<file path="src/rtl/timer_pkg.sv">
// Shared definitions for the memory-mapped countdown timer: FSM states,
// register offsets, CTRL field positions and MODE codes.
package timer_pkg;

  typedef enum logic [1:0] {
    IDLE = 2'd0,
    LOAD = 2'd1,
    CNT  = 2'd2,
    INT  = 2'd3
  } state_t;

  localparam logic [1:0] OFF_CTRL   = 2'd0;
  localparam logic [1:0] OFF_PRESET = 2'd1;
  localparam logic [1:0] OFF_COUNT  = 2'd2;

  localparam int CTRL_EN      = 0;
  localparam int CTRL_MODE_LO = 1;
  localparam int CTRL_MODE_HI = 2;
  localparam int CTRL_IM      = 3;
  localparam int CTRL_PS_LO   = 4;
  localparam int CTRL_PS_HI   = 7;

  localparam logic [1:0] MODE_ONESHOT = 2'b00;
  localparam logic [1:0] MODE_RELOAD  = 2'b01;

  // Codes 10 and 11 fall back to one-shot behaviour.
  function automatic logic is_reload(input logic [1:0] mode);
    return mode == MODE_RELOAD;
  endfunction

endpackage

</file>
<file path="src/rtl/timer_dev_if.sv">
// Device-bus bundle between the CPU bridge (master) and a timer instance
// (slave): word address, write strobe/data, read data and interrupt.
interface timer_dev_if;
  logic [29:0] addr;
  logic        we;
  logic [31:0] wd;
  logic [31:0] rd;
  logic        irq;

  modport master (output addr, output we, output wd, input rd, input irq);
  modport slave  (input addr, input we, input wd, output rd, output irq);
endinterface

</file>
<file path="src/rtl/timer_prescaler.sv">
// Prescale counter producing a count tick once every P+1 cycles while the
// timer is in CNT; cleared on LOAD and on any CTRL write.
module timer_prescaler (
  input  logic       clk,
  input  logic       reset,
  input  logic       i_clr,
  input  logic       i_en,
  input  logic [3:0] i_p,
  output logic       o_tick
);

  logic [3:0] r_cnt;

  assign o_tick = (r_cnt == i_p);

  always_ff @(posedge clk or negedge reset) begin
    if (!reset) begin
      r_cnt <= 4'd0;
    end else if (i_clr) begin
      r_cnt <= 4'd0;
    end else if (i_en) begin
      r_cnt <= o_tick ? 4'd0 : r_cnt + 4'd1;
    end
  end

endmodule

</file>
<file path="src/rtl/timer_dev.sv">
// Programmable countdown timer on the external device bus (CTRL/PRESET/COUNT).
// Define TIMER_PRESCALER_EN to add the CTRL[7:4] prescaler.
module timer_dev
  import timer_pkg::*;
#(
  parameter logic [31:0] BASE_ADDR = 32'h0000_7F00
) (
  input  logic          clk,
  input  logic          reset,
  timer_dev_if.slave    bus
);

  logic [7:0]  r_ctrl;
  logic [31:0] r_preset;
  logic [31:0] r_count;
  state_t      r_state;
  logic        r_flag;

  logic        w_sel;
  logic [1:0]  w_off;
  logic        w_wr_ctrl;
  logic        w_wr_preset;
  logic        w_tick;
  logic [1:0]  w_mode;
  logic [31:0] w_rd;

  assign w_sel       = (bus.addr[29:2] == BASE_ADDR[31:4]);
  assign w_off       = bus.addr[1:0];
  assign w_wr_ctrl   = w_sel & bus.we & (w_off == OFF_CTRL);
  assign w_wr_preset = w_sel & bus.we & (w_off == OFF_PRESET);
  assign w_mode      = r_ctrl[CTRL_MODE_HI:CTRL_MODE_LO];

`ifdef TIMER_PRESCALER_EN
  localparam logic [7:0] CTRL_WMASK = 8'hFF;

  timer_prescaler u_prescaler (
    .clk    (clk),
    .reset  (reset),
    .i_clr  (w_wr_ctrl | (r_state == LOAD)),
    .i_en   (r_state == CNT),
    .i_p    (r_ctrl[CTRL_PS_HI:CTRL_PS_LO]),
    .o_tick (w_tick)
  );
`else
  localparam logic [7:0] CTRL_WMASK = 8'h0F;

  assign w_tick = 1'b1;
`endif

  // A CTRL/PRESET write overrides whatever the FSM would have done this edge.
  always_ff @(posedge clk or negedge reset) begin
    if (!reset) begin
      r_ctrl   <= 8'd0;
      r_preset <= 32'd0;
      r_count  <= 32'd0;
      r_state  <= IDLE;
      r_flag   <= 1'b0;
    end else if (w_wr_ctrl || w_wr_preset) begin
      if (w_wr_ctrl) begin
        r_ctrl <= bus.wd[7:0] & CTRL_WMASK;
      end
      if (w_wr_preset) begin
        r_preset <= bus.wd;
      end
      r_state <= IDLE;
      r_flag  <= 1'b0;
    end else begin
      case (r_state)
        IDLE: begin
          if (r_ctrl[CTRL_EN]) begin
            r_state <= LOAD;
          end
        end
        LOAD: begin
          r_count <= r_preset;
          r_state <= CNT;
        end
        CNT: begin
          if (!r_ctrl[CTRL_EN]) begin
            r_state <= IDLE;
          end else if (w_tick) begin
            if (r_count > 32'd1) begin
              r_count <= r_count - 32'd1;
            end else begin
              r_count <= 32'd0;
              r_state <= INT;
              r_flag  <= 1'b1;
            end
          end
        end
        INT: begin
          r_state <= IDLE;
          // Auto-reload keeps EN so the FSM restarts; the flag becomes a pulse.
          if (is_reload(w_mode)) begin
            r_flag <= 1'b0;
          end else begin
            r_ctrl[CTRL_EN] <= 1'b0;
          end
        end
        default: r_state <= IDLE;
      endcase
    end
  end

  always_comb begin
    w_rd = 32'd0;
    if (w_sel) begin
      case (w_off)
        OFF_CTRL:   w_rd = {24'd0, r_ctrl};
        OFF_PRESET: w_rd = r_preset;
        OFF_COUNT:  w_rd = r_count;
        default:    w_rd = 32'd0;
      endcase
    end
  end

  assign bus.rd  = w_rd;
  assign bus.irq = r_flag & r_ctrl[CTRL_IM];

endmodule

</file>
<file path="src/flat_wrapper.sv">
// flat-port wrapper written by rule: the top's interface ports become plain ports
module timer_dev_flat import timer_pkg::*;
#(
  parameter logic [31:0] BASE_ADDR = 32'h0000_7F00
)
  (clk, reset, bus_addr, bus_we, bus_wd, bus_rd, bus_irq);
  timer_dev_if bus_i ();
  input  logic clk;
  input  logic reset;
  input wire logic [$bits(bus_i.addr)-1:0] bus_addr;
  input wire logic [$bits(bus_i.we)-1:0] bus_we;
  input wire logic [$bits(bus_i.wd)-1:0] bus_wd;
  output wire logic [$bits(bus_i.rd)-1:0] bus_rd;
  output wire logic [$bits(bus_i.irq)-1:0] bus_irq;
  assign bus_i.addr = bus_addr;
  assign bus_i.we = bus_we;
  assign bus_i.wd = bus_wd;
  assign bus_rd = bus_i.rd;
  assign bus_irq = bus_i.irq;
  timer_dev #(.BASE_ADDR(BASE_ADDR)) u_core (.clk(clk), .reset(reset), .bus(bus_i));
endmodule
</file>
<file path="config.mk">
export PLATFORM = asap7
export DESIGN_NAME = timer_dev_flat
export DESIGN_NICKNAME = d
export VERILOG_FILES = /design/src/rtl/timer_pkg.sv /design/src/rtl/timer_dev_if.sv /design/src/rtl/timer_prescaler.sv /design/src/rtl/timer_dev.sv /design/src/flat_wrapper.sv
export SDC_FILE = /design/constraint.sdc
export NUM_CORES = 1
export LEC_CHECK = 0
export ABC_AREA = 1
export BUFFER_PORTS_ARGS = -buffer_cell BUFx2_ASAP7_75t_R
export CAP_MARGIN = 20
export CORE_MARGIN = 2.5
export CORE_UTILIZATION = 40
export CORNER = TC
export CTS_BUF_LIST = BUFx4_ASAP7_75t_R BUFx8_ASAP7_75t_R
export DETAILED_ROUTE_END_ITERATION = 16
export GPL_TIMING_DRIVEN = 1
export HOLD_SLACK_MARGIN = 10.0
export PLACE_DENSITY = 0.74
export SYNTH_ARGS = -nofsm -noshare
export SYNTH_HDL_FRONTEND = slang
export SYNTH_SLANG_ARGS = --single-unit
</file>
<file path="constraint.sdc">
# times in ps, capacitances in fF
create_clock -name clk -period 270 [get_ports clk]
set_input_delay 54 -clock clk [delete_from_list [all_inputs] [get_ports clk]]
set_output_delay 54 -clock clk [all_outputs]
set_load 3 [all_outputs]
</file>
# Word-level counts from Yosys, hierarchy flattened
# Cells that the tools add are included.
# op_classes
addsub	1
n_mul	0
n_div	0
order_cmp	1
eq_ne	15
n_shift	0
n_mux	19
bitwise_logic	5
reduce_logical	12
# op_table
op	count
two-way mux 32 bit	3
one-hot mux 32 bit (3 select lines)	1
one-hot mux 32 bit (2 select lines)	1
> comparator 32 x 1 -> 1 bit, second input constant	1
subtractor 32 x 1 -> 32 bit, second input constant	1
== test 28 x 11 -> 1 bit, second input constant	1
!= test 3 x 1 -> 1 bit, second input constant	3
two-way mux 1 bit	8
two-way mux 2 bit	4
one-hot mux 2 bit (4 select lines)	1
== test 2 x 1 -> 1 bit, second input constant	3
== test 2 bit, second input constant	3
!= test 2 x 1 -> 1 bit, second input constant	3
AND reduction 2 bit	3
AND reduction 3 bit	2
AND 1 bit	4
logical NOT 2 bit	2
!= test 4 bit, second input constant	1
AND reduction 4 bit	1
nonzero test 2 bit	2
!= test 3 x 2 -> 1 bit, second input constant	1
nonzero test 3 bit	1
one-hot mux 1 bit (2 select lines)	1
logical OR 1 bit	1
NOT 1 bit	1
# word_totals
register_bits	71
latchBits	0
ram_bits	0
mem_bits_ro	0
input_bits	65
out_inout_bits	33
word_cells	59
mem_count	0

# Longest topological paths before layout
# Gate-level depths: netlist of run 1.
# logic_depth
depth_word	6
ltp_mapped	11
mapped_depth_nobuf	10

# Least setup slack after synthesis of run 1
# No wires, ideal clock.
# synth_timing
path_kind	reg2reg
from	reg u_core.r_count[0]
to	reg u_core.r_count[31]
setup_ps	28.0
t_arrival_ps	269.5
required_ps	242.0
slack_ps	-27.5
stages_incl_launch_ff	10
path_buffers	0
synth_period_minus_slack_ps	297.5
cell_sequence	DFFASRHQNx1 -> NAND2x2 -> NOR2x2 -> NAND2x1 -> NOR2x2 -> NAND2x1 -> NOR2x1 -> NAND2x1 -> AOI21x1 -> OAI21x1
# synth_between
elab_chain_len	4
elab_cells_between_ends	5
cone_classes	add/sub: 1; order compare: 1; mux: 3
# synth_lines
element	line	source
from (decl)	timer_dev.sv:15	logic [31:0] r_count;
from (signal assigned)	timer_dev.sv:75	r_count <= r_preset;
from (signal assigned)	timer_dev.sv:83	r_count <= r_count - 32'd1;
subtractor 32 x 1 -> 32 bit or > comparator 32 x 1 -> 1 bit (tied branches)	timer_dev.sv:83, timer_dev.sv:82	
two-way mux 32 bit (*)	timer_dev.sv:82	if (r_count > 32'd1) begin
two-way mux 32 bit (*)	timer_dev.sv:79	if (!r_ctrl[CTRL_EN]) begin
one-hot mux 32 bit (2 select lines) (*)	timer_dev.sv:68	case (r_state)
# Mark *: on every way between the ends. The rest lies on a longest branch, timed or not. The select of a mux whose other input is x is not followed.
# A chain may end at the register's enable or synchronous reset.

# Worst setup path in the final report of run 1
# layout_timing
from	reg u_core.r_count[14]
to	out bus_rd[14]
# layout_between
elab_chain_len	2
# layout_lines
element	line	source
one-hot mux 32 bit (3 select lines)	timer_dev.sv:108	case (w_off)
two-way mux 32 bit	timer_dev.sv:107	if (w_sel) begin
to (decl)	flat_wrapper.sv:13	output wire logic [$bits(bus_i.rd)-1:0] bus_rd;
# Every way passes these cells.

==> impl_metrics.py, run 1 <==
metrics = {
    "grt": {
        "grt_pass1_vias": 6688,
        "grt_pass1_wl_mm": 3.41,
        "grt_max_degree": 33,
        "grt.overflow.total": 0,
        "grt_usage_pct": 6.95,
    },
    "sta": {
        "report.final.slew_viol_count": 0,
        "finClkSkew_ps": 4.53,
        "fin_crit_sh_pct": 108,
        "rsz0062_at_grt": "true",
        "min_period_ps": 292,
        "fin_setup_tns_ps": -618,
        "hold_violations": 0,
        "worst_pin_slew_ps": 108,
        "max_freq_mhz": 3430,
        "finalSetupViolCount": 62,
        "setup_slack_ps": -21.8,
        "maxSlewHeadroom_pct": 66.3,
    },
    "placed_design": {
        "io_buffers": 97,
        "hpwlAfterDp_mm": 1.53,
        "place_ws_ps": -24.8,
        "dp.cells": 981,
        "gp_congestion": 0.559,
    },
    "worst_setup_path": {
        "crit_path_end_kind": "output port",
        "cp_cell_sequence": "BUFx3 > INVx2 > AO22x1 > AND3x1 > BUFx3",
        "critPathKind": "register to output port",
        "critPathMaxFanout": 2,
        "slowest_stage": "DFFASRHQNx1",
        "path_common_cell": "BUFx3",
        "worstSetupStartpointType": "register",
        "required_ps": 216,
        "worstPathArrival_ps": 238,
        "max_stage_delay_ps": 68,
    },
    "clocking": {
        "numClockSinks": 71,
        "root_buffer": "BUFx4",
        "cts_buffers": 9,
        "clk_pin_slew_ps": 24,
        "htreeDepth": 3,
        "clockBufferDepth": 2,
        "clk_latency_ps": 65,
        "cts_tree": "done",
    },
    "floorplan": {
        "die_h_um": 19.4,
        "dieWidth_um": 19.4,
        "start_util_pct": 41.4,
        "fp.dieArea_um2": 378,
        "pin_count": 98,
        "core_area_um2": 202,
        "core.rowCount": 52,
    },
    "final_layout": {
        "area_growth_pct": 47.3,
        "fillerInstances": 977,
        "final_nets": 1120,
        "diodes": 0,
        "drive_gt1_share_pct": 52.3,
        "layout.cells.non_filler": 1163,
    },
    "synth": {
        "avgSynthCellArea_um2": 0.127,
        "synth_cell_type_count": 28,
        "yosysTopAreaCellShare_pct": 32.3,
        "synth_area_leaders": "DFFASRHQNx1, OAI21x1, NAND2x1, NAND2x2, NOR2x1",
        "yosysSeqAreaShare_pct": 32.3,
        "yosys_register_bits": 71,
        "syn-cell-area_um2": 83.5,
        "synth_warnings": 1,
        "synth_area_leader_cell": "DFFASRHQNx1",
        "synth_cells": 657,
    },
    "route": {
        "routed_wl_mm": 2.28,
        "vias_per_cell": 6.18,
        "drc": 0,
        "drtAntennaViolNets": 0,
        "via_count": 7183,
        "wire_per_inst_um": 1.96,
        "dr.pass1.iters": 4,
        "drt_iter0_drc": 123,
    },
    "power": {
        "ir_drop_v": 0.00460,
        "powerDensity_nw_per_um2": 9680,
        "p_leak_nw": 142,
    },
    "job": {
        "drv_cap": 0,
    },
    "outcome": {
        "violations": "negative setup slack",
        "status": "finished with violations",
    },
    "min_path": {
        "hold_path.class": "input port to asynchronous set/reset pin",
    },
}
[critical path, delay by kind of cell (launching register included)]
family | cells | cell delay [ps]
compound gates | 1 | 22
buf+inv | 3 | 56
flops | 1 | 68
simple gates | 1 | 25
[layout make-up]
type	instances	area, µm²	area share (%)
clock buffer	14	1.50	1.22
tie	71	3.11	2.53
timing repair buffer	347	31.9	26.0
inverter	116	5.92	4.82
multi-input combinational	439	50.5	41.1
clock inverter	1	0.0583	0.0474
sequential	71	26.9	21.9
tap	104	3.03	2.47
[logic make-up after synthesis]
group / after synthesis / share of synthesized area (%)
simple gates: 259 / 31.5
compound gates: 162 / 22.8
buf+inv: 146 / 9.89
flops: 71 / 32.3
xor+xnor: 18 / 3.46
other cells: 1 / 0.0524
[metal layers]
| metal | up-vias | global-route usage (%) | wire (µm) | share of wire, % |
|---|---|---|---|---|
| M1 | 2801 | - | - | - |
| M2 | 3835 | 14.4 | 742 | 33 |
| M3 | 454 | 14.7 | 1180 | 52 |
| M4 | 93 | 2.15 | 258 | 11 |
| M5 | 0 | 2.35 | 95 | 4.2 |
| M6 | 0 | 0 | 0 | 0 |
| M7 | - | 0 | 0 | 0 |
[registers in the layout, indices dropped and copies added, names as in the netlist]
register	cells
u_core.r_ctrl	4
u_core.r_preset	32
u_core.r_count	32
u_core.r_flag	1
u_core.r_state	2
[synthesized netlist by cell type (all sizes together)]
cell and n:
AND2 13, AND3 35, AND4 5, AO21 5
AO22 29, AO221 3, AOI21 45, BUF 30
DFFASRHQN 71, INV 116, NAND2 118, NAND3 2
NOR2 78, NOR3 2, OA21 14, OAI21 66
OR3 6, TIEHI 1, XNOR2 1, XOR2 17
[final timing paths]
kind	from	slack (ps)	cells past startpoint	to
max	u_core.r_count[14]	-22	5	bus_rd[14]
min	reset	15	2	u_core.r_preset[26]
max reg2reg	u_core.r_count[8]	-21	10	u_core.r_count[13]
min reg2reg	u_core.r_preset[27]	75	2	u_core.r_count[27]
max in group asynchronous	reset	169	3	u_core.r_preset[15]
min in group clk	bus_wd[28]	21	4	u_core.r_preset[28]
[where the power goes]
group	internal, mW	switching, mW
clock network	0.0990	0.110
registers	0.257	0.0231
logic	0.355	0.345
total	0.711	0.479
[through the flow]
step / util (%) / hold slack [ps] / cell area, µm² / power (mW)
global route: 61.0 / 12.2 / 123 / 1.23
CTS: 59.0 / 14.5 / 119 / 1.10
detailed placement: 50.7 / 61.2 / 102 / 0.746
floorplan: - / 32.8 / 87.2 / 0.626
finish: 61.0 / 15.2 / 123 / 1.19
global placement: 50.7 / 61.9 / 102 / 0.742
[timing repair]
action,4_1_cts,5_1_grt
gates resized for setup,148,19
endpoints found under the setup margin,51,65
cloned,6,1
hold endpoints to repair,53,0
hold buffers,33,0
setup buffers,95,34
pin swaps,39,18
[placed cells by master (no fill, tap or decap)]
master | Yosys | routed
BUFx3 | 9 | 208
BUFx2 | 15 | 91
DFFASRHQNx1 | 71 | 71
TIEHIx1 | 1 | 71
INVx1 | 113 | 70
OAI21x1 | 66 | 66
NAND2x2 | 40 | 60
NAND2x1 | 78 | 58
NOR2x1 | 64 | 56
AOI21x1 | 45 | 45
BUFx6f | 3 | 41
INVx2 | 2 | 36
AND3x1 | 35 | 25
NOR2x2 | 14 | 22
AO22x1 | 29 | 22
XOR2x2 | 17 | 17
OA21x2 | 14 | 14
BUFx4 | 0 | 13
AND2x2 | 13 | 11
INVx3 | 0 | 10
AND3x2 | 0 | 9
AO22x2 | 0 | 7
OR3x1 | 6 | 6
AO21x1 | 5 | 5
AND4x1 | 5 | 5
BUFx4f | 0 | 5
AO221x1 | 3 | 3
AND2x4 | 0 | 2
BUFx12f | 3 | 2
NOR3x2 | 0 | 1
AND3x4 | 0 | 1
NAND3x2 | 1 | 1
INVx4 | 1 | 1
NOR3x1 | 2 | 1
XNOR2x2 | 1 | 1
NAND3x1 | 1 | 1
BUFx8 | 0 | 1
(Power assumes the default switching activity.)
==> run 2, diff against run 1 <==
Settings changed: PLACE_DENSITY 0.74 to 0.75, SYNTH_HIERARCHICAL set to 1, SYNTH_MINIMUM_KEEP_SIZE set to 0.
==> impl_metrics.py, run 2 <==
metrics = {
    "route": {
        "drt_iter0_drc": 62,
        "dr.pass1.iters": 4,
        "drtAntennaViolNets": 0,
        "wire_per_inst_um": 1.90,
        "vias_per_cell": 6.13,
        "routed_wl_mm": 1.92,
        "drc": 0,
        "via_count": 6189,
    },
    "worst_setup_path": {
        "critPathMaxFanout": 2,
        "worstPathArrival_ps": 250,
        "crit_path_end_kind": "output port",
        "critPathTopFamily": "flip-flops",
        "max_stage_delay_ps": 62,
        "worstSetupStartpointType": "register",
        "cp.buffers_inverters": 3,
        "slowest_stage": "DFFASRHQNx1",
        "critPathKind": "register to output port",
        "required_ps": 216,
        "cp_cell_sequence": "INVx1 > BUFx3 > AND3x1 > AO221x1 > AND2x2 > BUFx6f",
    },
    "synth": {
        "synth_cells": 563,
        "synth_cell_type_count": 36,
        "yosysSeqAreaShare_pct": 35.2,
        "synth_warnings": 33,
        "synth_async_sr_flop_share_pct": 100,
        "synth.most_common_cell": "NOR2x1",
        "yosysTopAreaCellShare_pct": 35.2,
        "syn-cell-area_um2": 76.5,
        "synth_area_leader_cell": "DFFASRHQNx1",
        "synth_ff_type": "DFFASRHQNx1",
        "yosys_register_bits": 71,
        "synth_area_leaders": "DFFASRHQNx1, NOR2x1, AND2x2, NAND2x1, OAI21x1",
        "synthTopCellsByCount": "NOR2x1, DFFASRHQNx1, AND2x2, NAND2x1, INVx1",
        "avgSynthCellArea_um2": 0.136,
    },
    "final_layout": {
        "top_regs": "u_core/r_count (32), u_core/r_preset (32), u_core/r_ctrl (4)",
        "final_nets": 970,
        "final_cell_mix": "BUFx3, BUFx2, NOR2x1",
        "mostFrequentLayoutCell": "BUFx3",
        "area_growth_pct": 49.2,
        "drive_gt1_share_pct": 53.2,
        "fillerInstances": 946,
        "stdcell_area_um2": 114,
        "diodes": 0,
    },
    "sta": {
        "setup_slack_ps": -33.9,
        "hold_violations": 0,
        "max_freq_mhz": 3290,
        "rsz0062_at_grt": "true",
        "min_period_ps": 304,
        "maxSlewHeadroom_pct": 72.7,
        "fin_crit_sh_pct": 113,
        "report.final.slew_viol_count": 0,
        "worst_pin_slew_ps": 87.4,
        "finClkSkew_ps": 4.70,
        "finalSetupViolCount": 64,
    },
    "grt": {
        "top_usage_layer": "M3",
        "grt_pass1_vias": 6030,
        "grt_usage_pct": 6.43,
        "grt_pass1_wl_mm": 2.99,
        "grt.overflow.total": 0,
        "m2_usage_pct": 13.1,
        "grtUsagem4_pct": 3.17,
        "grtUsagem3_pct": 13.1,
        "grt_max_degree": 55,
    },
    "clocking": {
        "htreeDepth": 3,
        "cts_tree": "done",
        "clockBufferDepth": 2,
        "root_buffer": "BUFx4",
        "clk_pin_slew_ps": 24,
        "cts_buffers": 9,
        "numClockSinks": 71,
        "clk_latency_ps": 64,
    },
    "power": {
        "comb_power_share_pct": 15.8,
        "power_mw": 0.562,
        "ir_drop_v": 0.00195,
        "sw_frac_of_total_pct": 27.9,
        "clock_power_share_pct": 38.2,
        "powerDensity_nw_per_um2": 4920,
        "power_switching_mw": 0.157,
        "p_leak_nw": 134,
        "p_int_mw": 0.405,
        "pwr-share-seq_pct": 46.0,
    },
    "floorplan": {
        "fp.dieArea_um2": 355,
        "core.rowCount": 50,
        "dieWidth_um": 18.8,
        "start_util_pct": 41.2,
        "pin_count": 98,
        "core_area_um2": 186,
        "die_h_um": 18.8,
    },
    "placed_design": {
        "place_area_um2": 97.5,
        "hpwlAfterDp_mm": 1.41,
        "gp_congestion": 0.552,
        "place_ws_ps": -33.0,
        "io_buffers": 97,
    },
    "outcome": {
        "violations": "negative setup slack",
        "status": "finished with violations",
    },
    "min_path": {
        "hold_path.class": "input port to asynchronous set/reset pin",
    },
    "job": {
        "drv_cap": 0,
    },
}
[run 2: kinds of logic after synthesis]
| group | synth area share (%) |
|---|---|
| DFF | 35.2 |
| and+or+nand+nor | 28.5 |
| xor gates and xnor gates | 2.97 |
| AOI/OAI and AO/OA | 25.7 |
| buffers and inverters | 7.60 |
| other | 0.0571 |
[run 2: power groups by stage]
stage / clock network [mW] / logic [mW] / registers, mW
5_1_grt: 0.225 / 0.0932 / 0.259
4_1_cts: 0.215 / 0.0839 / 0.259
3_3_place_gp: 0 / 0.0643 / 0.267
3_5_place_dp: 0 / 0.0643 / 0.267
6_report: 0.215 / 0.0888 / 0.259
2_1_floorplan: 0 / 0.0301 / 0.267
[run 2: routing by layer]
| metal | share of wire [%] | wire, µm |
|---|---|---|
| M2 | 36 | 681 |
| M3 | 50 | 965 |
| M4 | 11 | 213 |
| M5 | 2.8 | 54 |
| M6 | 0 | 0 |
| M7 | 0 | 0 |
[run 2: area by class of cell]
type / count / area (µm²) / share of cell area [%]
Multi-Input combinational cell: 414 / 47.2 / 41.3
Clock buffer: 13 / 1.47 / 1.29
Timing Repair Buffer: 287 / 29.8 / 26.1
Clock inverter: 3 / 0.204 / 0.179
Tie cell: 71 / 3.11 / 2.72
Tap cell: 100 / 2.92 / 2.55
Inverter: 51 / 2.62 / 2.30
Sequential cell: 71 / 26.9 / 23.6
[run 2: timing repair]
| item | CTS | global route |
|---|---|---|
| setup endpoints to repair | 63 | 66 |
| resized for setup | 197 | 23 |
| endpoints found under the hold margin | 51 | 1 |
| gates cloned | 4 | 0 |
| setup buffers | 34 | 11 |
| pin swaps | 56 | 21 |
| hold buffers | 32 | 1 |
[run 2: stage by stage]
stage          instances  setup TNS, ps  hold slack, ps  utilization [%]
2_1_floorplan        633           -531            32.8                -
6_report            1010          -1354            11.1             61.5
3_3_place_gp         914          -2026            67.2             52.5
5_1_grt             1010          -1849            10.5             61.5
4_1_cts              999          -1183            10.2             60.4
3_5_place_dp         914          -2365            67.4             52.5
[run 2: worst paths after layout]
kind,cells past startpoint,slack [ps],startpoint,to
min,2,11,reset,u_core/r_preset[7]
max,6,-34,u_core/r_ctrl[0],bus_rd[0]
min reg2reg,2,76,u_core/r_count[31],u_core/r_count[31]
min in group clk,3,25,bus_wd[2],u_core/r_preset[2]
max reg2reg,10,-29,u_core/r_count[16],u_core/r_count[25]
max in group asynchronous,3,164,reset,u_core/r_count[26]
==> run 3, diff against run 2 <==
Settings changed: ABC_AREA 1 to 0.
==> impl_metrics.py, run 3 <==
metrics = {
    "synth": {
        "synth-xor-area-share_pct": 0,
        "synth_cell_type_count": 33,
        "synth_ff_type": "DFFASRHQNx1",
        "synthSimpleGateAreaFrac_pct": 22.8,
        "synth_warnings": 33,
        "synth-compound-area-share_pct": 30.9,
        "avgSynthCellArea_um2": 0.139,
        "yosysTopAreaCellShare_pct": 37.3,
        "yosys_register_bits": 71,
        "synth_async_sr_flop_share_pct": 100,
        "synth_cells": 518,
        "synth_area_leader_cell": "DFFASRHQNx1",
        "synth_comb_area_leader": "compound AO/OA/AOI/OAI gates",
        "synth_area_leaders": "DFFASRHQNx1, OAI22x1, AND2x2, AND3x1, OA211x2",
        "syn-cell-area_um2": 72.1,
        "synthTopCellsByCount": "DFFASRHQNx1, INVx1, OAI22x1, AND2x2, AND3x1",
        "synth.most_common_cell": "DFFASRHQNx1",
        "synthAdderAreaFrac_pct": 0,
        "yosysSeqAreaShare_pct": 37.3,
    },
    "power": {
        "pwr-share-seq_pct": 42.8,
        "ir_drop_v": 0.00228,
        "comb_power_share_pct": 13.2,
        "p_leak_nw": 112,
        "powerDensity_nw_per_um2": 4790,
        "sw_frac_of_total_pct": 29.9,
        "power_switching_mw": 0.146,
        "p_int_mw": 0.342,
        "clock_power_share_pct": 44.0,
    },
    "worst_setup_path": {
        "required_ps": 216,
        "crit_path_end_kind": "output port",
        "critPathMaxFanout": 6,
        "critPathKind": "input port to output port",
        "worstSetupStartpointType": "input port",
        "worstPathArrival_ps": 259,
    },
    "clocking": {
        "cts_tree": "done",
        "htreeDepth": 3,
        "clockBufferDepth": 2,
        "clk_pin_slew_ps": 22,
        "numClockSinks": 71,
        "clk_latency_ps": 64,
        "root_buffer": "BUFx4",
        "cts_buffers": 9,
    },
    "placed_design": {
        "io_buffers": 97,
        "place_area_um2": 91.8,
        "hpwlAfterDp_mm": 1.55,
        "dp.cells": 823,
        "gp_congestion": 0.581,
    },
    "grt": {
        "grt_usage_pct": 7.27,
        "grt_max_degree": 72,
        "grt.overflow.total": 0,
        "grt_pass1_wl_mm": 3.22,
        "grt_pass1_vias": 6060,
    },
    "sta": {
        "hold_slack_ps": 13.4,
        "max_freq_mhz": 3190,
        "min_period_ps": 313,
        "setup_slack_ps": -43.5,
        "maxSlewHeadroom_pct": 50.9,
        "worst_pin_slew_ps": 157,
        "hold_violations": 0,
        "finalSetupViolCount": 60,
        "fin_setup_tns_ps": -1388,
        "finClkSkew_ps": 4.38,
        "rsz0062_at_grt": "true",
        "report.final.slew_viol_count": 0,
        "fin_crit_sh_pct": 116,
    },
    "floorplan": {
        "die_h_um": 18.4,
        "core.rowCount": 48,
        "core_area_um2": 173,
        "dieWidth_um": 18.4,
        "pin_count": 98,
        "start_util_pct": 41.7,
        "fp.dieArea_um2": 340,
    },
    "final_layout": {
        "final-seq-area_um2": 26.9,
        "multiInputGateArea_um2": 42.3,
        "mostFrequentLayoutCell": "BUFx3",
        "final_cell_mix": "BUFx3, DFFASRHQNx1, TIEHIx1",
        "layout.cells.non_filler": 876,
        "diodes": 0,
        "top_regs": "u_core/r_count (32), u_core/r_preset (32), u_core/r_ctrl (4)",
        "fillerInstances": 823,
        "area_growth_pct": 41.2,
        "final_nets": 840,
        "postLayoutCoreUtil_pct": 58.9,
        "drive_gt1_share_pct": 46.2,
        "stdcell_area_um2": 102,
    },
    "route": {
        "vias_per_cell": 7.56,
        "dr.pass1.iters": 4,
        "wire_per_inst_um": 2.43,
        "drc": 0,
        "drt_iter0_drc": 192,
        "routed_wl_mm": 2.13,
        "drtAntennaViolNets": 0,
        "via_count": 6626,
    },
    "outcome": {
        "violations": "negative setup slack",
        "status": "finished with violations",
    },
    "job": {
        "drv_cap": 0,
    },
    "min_path": {
        "hold_path.class": "input port to register",
    },
}
[run 3: cell families after synthesis]
family                 Yosys count
other                            1
AO/OA/AOI/OAI                  177
AND/OR/NAND/NOR                168
flip-flops                      71
buffers and inverters          101
[run 3: final timing paths]
kind	endpoint	from	slack, ps	cells after the start
hold / removal	u_core/r_preset[0]	bus_wd[0]	13	2
min in group asynchronous	u_core/r_preset[24]	reset	21	3
setup / recovery	bus_rd[1]	bus_addr[16]	-43	8
max in group asynchronous	u_core/r_preset[1]	reset	197	3
hold reg to reg	u_core/r_state[0]	u_core/r_ctrl[0]	71	2
setup reg to reg	u_core/r_count[13]	u_core/r_count[1]	-10	7
[run 3: cell type report]
type | instances | share of cell area [%]
tie | 71 | 3.05
clock buffer | 13 | 1.52
multi-input combinational | 347 | 41.5
tap | 96 | 2.75
inverter | 54 | 2.35
timing repair buffer | 221 | 22.2
clock inverter | 3 | 0.186
sequential | 71 | 26.4
[run 3: what timing repair did]
action / 4_1_cts / 5_1_grt
gates resized for setup: 108 / 42
endpoints found under the setup margin: 42 / 60
setup buffers: 12 / 8
cloned: 6 / 3
pin swaps: 22 / 32
hold endpoints to repair: 6 / 5
hold buffers: 6 / 2
[run 3: metrics by stage]
stage               power, mW  worst slack [ps]
floorplan               0.245             -25.9
global placement        0.275             -46.2
detailed placement      0.275             -48.6
CTS                     0.487             -44.6
global route            0.502             -50.4
finish                  0.488             -43.5
[run 3: per-layer routing]
layer  GRT usage [%]  vias to the layer above  wire, µm
M1                 -                     2373         -
M2              15.3                     3596       686
M3              14.5                      600      1020
M4              4.02                       57       365
M5              1.67                        0        58
M6                 0                        0         0
M7                 0                        -         0
[run 3: critical path, cell delays in order]
cell    delay [ps]
BUFx4f          14
OR4x1           40
BUFx3           24
NOR3x2          16
AND3x4          41
BUFx6f          26
OA21x2          24
BUFx6f          18
[run 3: power groups by stage]
stage	Combinational [mW]	Sequential, mW	Clock (mW)
2_1_floorplan	0.0298	0.216	0
3_3_place_gp	0.0589	0.216	0
3_5_place_dp	0.0594	0.216	0
4_1_cts	0.0622	0.209	0.216
5_1_grt	0.0680	0.209	0.225
6_report	0.0644	0.209	0.215
